### config.mk
export PLATFORM = asap7
export DESIGN_NAME = lane_stream_to_a
export DESIGN_NICKNAME = d
export VERILOG_FILES = /design/src/rtl/keccak_pkg.sv /design/src/rtl/s_to_a.sv /design/src/rtl/lane_stream_to_a.sv
export SDC_FILE = /design/constraint.sdc
export NUM_CORES = 2
export LEC_CHECK = 0
export ABC_AREA = 1
export BUFFER_PORTS_ARGS = -buffer_cell BUFx2_ASAP7_75t_R
export CAP_MARGIN = 20
export CORE_AREA = 1 1 55.5 55.7
export CORNER = BC
export CTS_BUF_LIST = BUFx8_ASAP7_75t_R BUFx16f_ASAP7_75t_R
export DETAILED_ROUTE_END_ITERATION = 12
export DIE_AREA = 0 0 56.5 56.7
export GPL_TIMING_DRIVEN = 0
export SLEW_MARGIN = 0
export SYNTH_ARGS = -nofsm -noshare
export SYNTH_HDL_FRONTEND = slang
export SYNTH_HIERARCHICAL = 1
export SYNTH_MINIMUM_KEEP_SIZE = 0
export SYNTH_SLANG_ARGS = --single-unit
### constraint.sdc
# times in ps, capacitances in fF
create_clock -name clk -period 260 [get_ports clk]
set_input_delay 26 -clock clk [delete_from_list [all_inputs] [get_ports clk]]
set_output_delay 26 -clock clk [all_outputs]
set_load 1 [all_outputs]
### src/rtl/keccak_pkg.sv
// Shared Keccak-f[1600] constants, state-array type and unpacker FSM encoding.
package keccak_pkg;

    localparam int LANE_W    = 64;
    localparam int NUM_LANES = 25;
    localparam int STATE_W   = 1600;

    // A[x][y][z], x and y in 0..4, z in 0..63
    typedef logic [0:4][0:4][0:LANE_W-1] state_array_t;

    typedef enum logic [0:0] {
        FILL = 1'b0,
        HOLD = 1'b1
    } fsm_state_t;

    // Bit offset of lane idx inside the flat state vector
    function automatic int lane_base(input int idx);
        return LANE_W * idx;
    endfunction

endpackage

### src/rtl/s_to_a.sv
// Combinational unpacking of the flat 1600-bit state into the A[x][y][z] array;
// inverse of the state-array-to-flat-vector packer.
import keccak_pkg::*;

module s_to_a (
    input  logic [STATE_W-1:0] s,
    output state_array_t       a
);

    for (genvar x = 0; x < 5; x++) begin : g_x
        for (genvar y = 0; y < 5; y++) begin : g_y
            for (genvar z = 0; z < LANE_W; z++) begin : g_z
                assign a[x][y][z] = s[lane_base(5 * y + x) + z];
            end
        end
    end

endmodule

### src/rtl/lane_stream_to_a.sv
// Receive-side lane unpacker: assembles RATE_LANES 64-bit lanes into the held
// Keccak state and offers it as A[x][y][z]. Define SPONGE_XOR_EN to XOR-absorb lanes.
import keccak_pkg::*;

module lane_stream_to_a #(
    parameter int RATE_LANES = 17
) (
    input  logic              clk,
    input  logic              rst,
    input  logic              clr,
    input  logic              in_valid,
    output logic              in_ready,
    input  logic [LANE_W-1:0] in_lane,
    output logic              a_valid,
    input  logic              a_ready,
    output state_array_t      A
);

    localparam logic [4:0] LAST_LANE = 5'(RATE_LANES - 1);

    fsm_state_t         state_r;
    logic [4:0]         lane_cnt_r;
    logic [STATE_W-1:0] s_r;
    logic               in_ready_r;
    logic               a_valid_r;
    logic               accept_s;
    logic               last_s;
    logic [LANE_W-1:0]  lane_new_s [NUM_LANES];

    for (genvar i = 0; i < NUM_LANES; i++) begin : g_lane_new
`ifdef SPONGE_XOR_EN
        assign lane_new_s[i] = s_r[lane_base(i) +: LANE_W] ^ in_lane;
`else
        assign lane_new_s[i] = in_lane;
`endif
    end

    // Lane accept qualification and last-rate-lane detection
    always_comb begin
        accept_s = 1'b0;
        last_s   = 1'b0;
        if ((state_r == FILL) && in_valid) begin
            accept_s = 1'b1;
        end else begin
            accept_s = 1'b0;
        end
        if (lane_cnt_r == LAST_LANE) begin
            last_s = 1'b1;
        end else begin
            last_s = 1'b0;
        end
    end

    // FILL/HOLD sequencing, lane counter and state storage
    always_ff @(posedge clk) begin
        if (rst || clr) begin
            state_r    <= FILL;
            lane_cnt_r <= 5'd0;
            s_r        <= '0;
            in_ready_r <= 1'b1;
            a_valid_r  <= 1'b0;
        end else begin
            case (state_r)
                FILL: begin
                    if (accept_s) begin
                        // Only rate lanes are reachable; capacity lanes keep their value
                        for (int i = 0; i < RATE_LANES; i++) begin
                            if (lane_cnt_r == 5'(i)) begin
                                s_r[lane_base(i) +: LANE_W] <= lane_new_s[i];
                            end
                        end
                        if (last_s) begin
                            lane_cnt_r <= 5'd0;
                            state_r    <= HOLD;
                            in_ready_r <= 1'b0;
                            a_valid_r  <= 1'b1;
                        end else begin
                            lane_cnt_r <= lane_cnt_r + 5'd1;
                        end
                    end
                end
                HOLD: begin
                    if (a_ready) begin
                        state_r    <= FILL;
                        in_ready_r <= 1'b1;
                        a_valid_r  <= 1'b0;
                    end
                end
                default: begin
                    state_r    <= FILL;
                    lane_cnt_r <= 5'd0;
                    in_ready_r <= 1'b1;
                    a_valid_r  <= 1'b0;
                end
            endcase
        end
    end

    assign in_ready = in_ready_r;
    assign a_valid  = a_valid_r;

    s_to_a u_s_to_a (
        .s (s_r),
        .a (A)
    );

endmodule

==> results_dict.tcl <==
set metrics [dict create \
    r2r_cells 7 \
    start_kind "flop" \
    core_area_um2 2970 \
    synth_xor_area_share_pct 0.0168 \
    grt-busiest-layer "M2" \
    synth_cell_types 24 \
    yosysWarnings 33 \
    yosysTopAreaCellShare_pct 33.5 \
    holdPathStages 4 \
    p_sw_share_pct 27.6 \
    ctsLongestPathBuffers 3 \
    grt_util_m2_pct 29.9 \
    power_switching_mw 3.62 \
    status "complete, no violations" \
    final_cells 10400 \
    drt_iter0_drc 1010 \
    path_clk_slew_ps 14 \
    synth_area_leaders "DFFHQNx1 33%, BUFx2 16%, NAND3x1 16%" \
    drt_wl_total_mm 37.9 \
    placed_cells 10000 \
    fin_nets 9785 \
    period_share_pct 99.3 \
    hold_path_class "in -> reg" \
    fp-row-count 202 \
    holdWs_ps 12.5 \
    area.growth.synth_to_final_pct 17.7 \
    period_needed_ps 258 \
    post_drt_wl_per_cell_um 3.66 \
    synth_compound_area_share_pct 24.7 \
    synth_most_common_cell "BUFx2" \
    diodes 0 \
    yosys.area_share.adder_pct 0 \
    final_hold_viol_count 0 \
    fmax_mhz 3870 \
    tightest_slew_ps 148 \
    clk_latency_ps 75 \
    rsz0062_at_grt "yes" \
    synth_top_area_cell "DFFHQNx1" \
    cts_max_level 3 \
    vias 73700 \
    io_pins 1671 \
    synth_flop_cell "DFFHQNx1" \
    synth_cells 7813 \
    peakVddDrop_uv 7340 \
    synthTopCellsByCount "2,155 x BUFx2, 1,105 x INVx1, 1,096 x DFFHQNx1" \
    setup_viol 0 \
    grt_pass1_wl_mm 49.6 \
    grt_overflow 0 \
    vias_per_cell 7.11 \
    drv_cap 0 \
    hpwl_mm 28.8 \
    pwr-share-comb_pct 10.3 \
    initial_core_util_pct 32.1 \
    p_clk_share_pct 41.0 \
    die-height_um 56.7 \
    dr.pass1.iters 7 \
    worstPathRequired_ps 327 \
    dieArea_um2 3200 \
    layout-drive-gt1-share_pct 38.4 \
    slew_violations 0 \
    cts_root_buf "BUFx16f" \
    cts_tree "built" \
    powerDensity_nw_per_um2 11700 \
    synthArstFlopShare_pct 0 \
    cp_max_fo 14 \
    synth_seq_cells 1096 \
    p_int_mw 9.50 \
    p_leak_nw 741 \
    synth-simple-area-share_pct 18.9 \
    clock_skew_ps 9.97 \
    grt_pass1_vias 64100 \
    die_w_um 56.5 \
    tns_ps 0 \
    worst-endpoint-arrival_ps 325 \
    power_mw 13.1 \
    relSlewSlack_pct 53.9 \
    numCtsBuffers 66 \
    synth.cell_area_um2 954 \
    m3_usage_pct 28.2 \
    clock-sinks 1096 \
    synth_comb_area_leader "compound AO/OA/AOI/OAI gates" \
    ant_nets 0 \
    numPortBuffers 1094 \
    post-route-drc-count 0 \
    avgSynthCellArea_um2 0.122 \
    use_m4_pct 5.47 \
    ys_seq_area_share_pct 33.5 \
    grt_max_degree 24 \
    sequentialPowerShare_pct 48.7 \
    crit_path_end_kind "flop" \
    grt_usage_pct 13.6 \
    criticalPathCategory "reg -> reg" \
    place_congestion 0.600 \
]
what timing repair did:
item	4_1_cts	5_1_grt
cloned	2	6
setup buffers	2	13
hold endpoints to repair	454	0
resized for setup	43	69
hold buffers	208	0
endpoints found under the setup margin	495	260
pin swaps	0	2
final timing paths:
kind / slack, ps / start / end
worst max-delay path: 2 / state_r / s_r[441]
worst min-delay path: 12 / rst / lane_cnt_r[2]
worst max register to register: 2 / state_r / s_r[441]
worst min register to register: 43 / s_r[161] / s_r[161]
routing by layer:
metal | share of wire, % | wire (um)
M3 | 48 | 18300
M5 | 3.5 | 1330
M4 | 11 | 4270
M7 | 0.018 | 7
M6 | 0.021 | 8
M2 | 37 | 14000
flip-flops by register name (all words and copies together) (netlist names):
register and count:
a_valid 1, in_ready 1, s_r 1088, lane_cnt_r 5
state_r 1
power groups by stage:
stage | Sequential [mW] | Combinational, mW | Clock (mW)
CTS | 6.39 | 1.32 | 5.39
global placement | 6.60 | 1.23 | 0
finish | 6.38 | 1.35 | 5.38
floorplan | 6.60 | 0.938 | 0
detailed placement | 6.60 | 1.23 | 0
global route | 6.38 | 1.40 | 5.58
through the flow:
step	cell area (um^2)	worst slack, ps	utilization (%)
2_1_floorplan	977	65.7	-
3_3_place_gp	1070	-34.6	36.2
3_5_place_dp	1070	-36.7	36.2
4_1_cts	1120	0.372	37.7
5_1_grt	1120	-7.19	37.8
6_report	1120	1.90	37.8
area by class of cell:
cell class	count	area, um^2
Sequential cell	1096	320
Timing Repair Buffer	1325	97.6
Clock buffer	82	24.7
Tie cell	512	22.4
Tap cell	608	17.7
Clock inverter	35	3.65
Fill cell	14700	1850
Buffer	2299	172
Multi-Input combinational cell	3310	417
Inverter	1106	48.4
critical path, cell delays in order, from the launching register on:
cell,delay [ps]
DFFHQNx2,53
BUFx6f,20
NAND3x2,20
NOR2x1,22
BUFx4,35
BUFx6f,36
NAND3x1,15
AOI21x1,9
cell families after synthesis:
logic type             after synthesis
AO/OA/AOI/OAI                     2056
AND/OR/NAND/NOR                   1253
flip-flops                        1096
XOR/XNOR                             1
buffers and inverters             3406
other                                1
placed cells by master, fill, tap and decap left out, drive strengths merged:
cell,count
AND2,2
AND3,3
AO21,131
AOI21,1027
BUF,3706
CKINVDC,4
DFFHQN,1096
INV,1137
NAND2,141
NAND3,962
NOR2,144
OA21,1
OAI21,896
OAI22,1
OR2,1
TIELO,512
XOR2,1
Power figures use the tool's default switching activity.
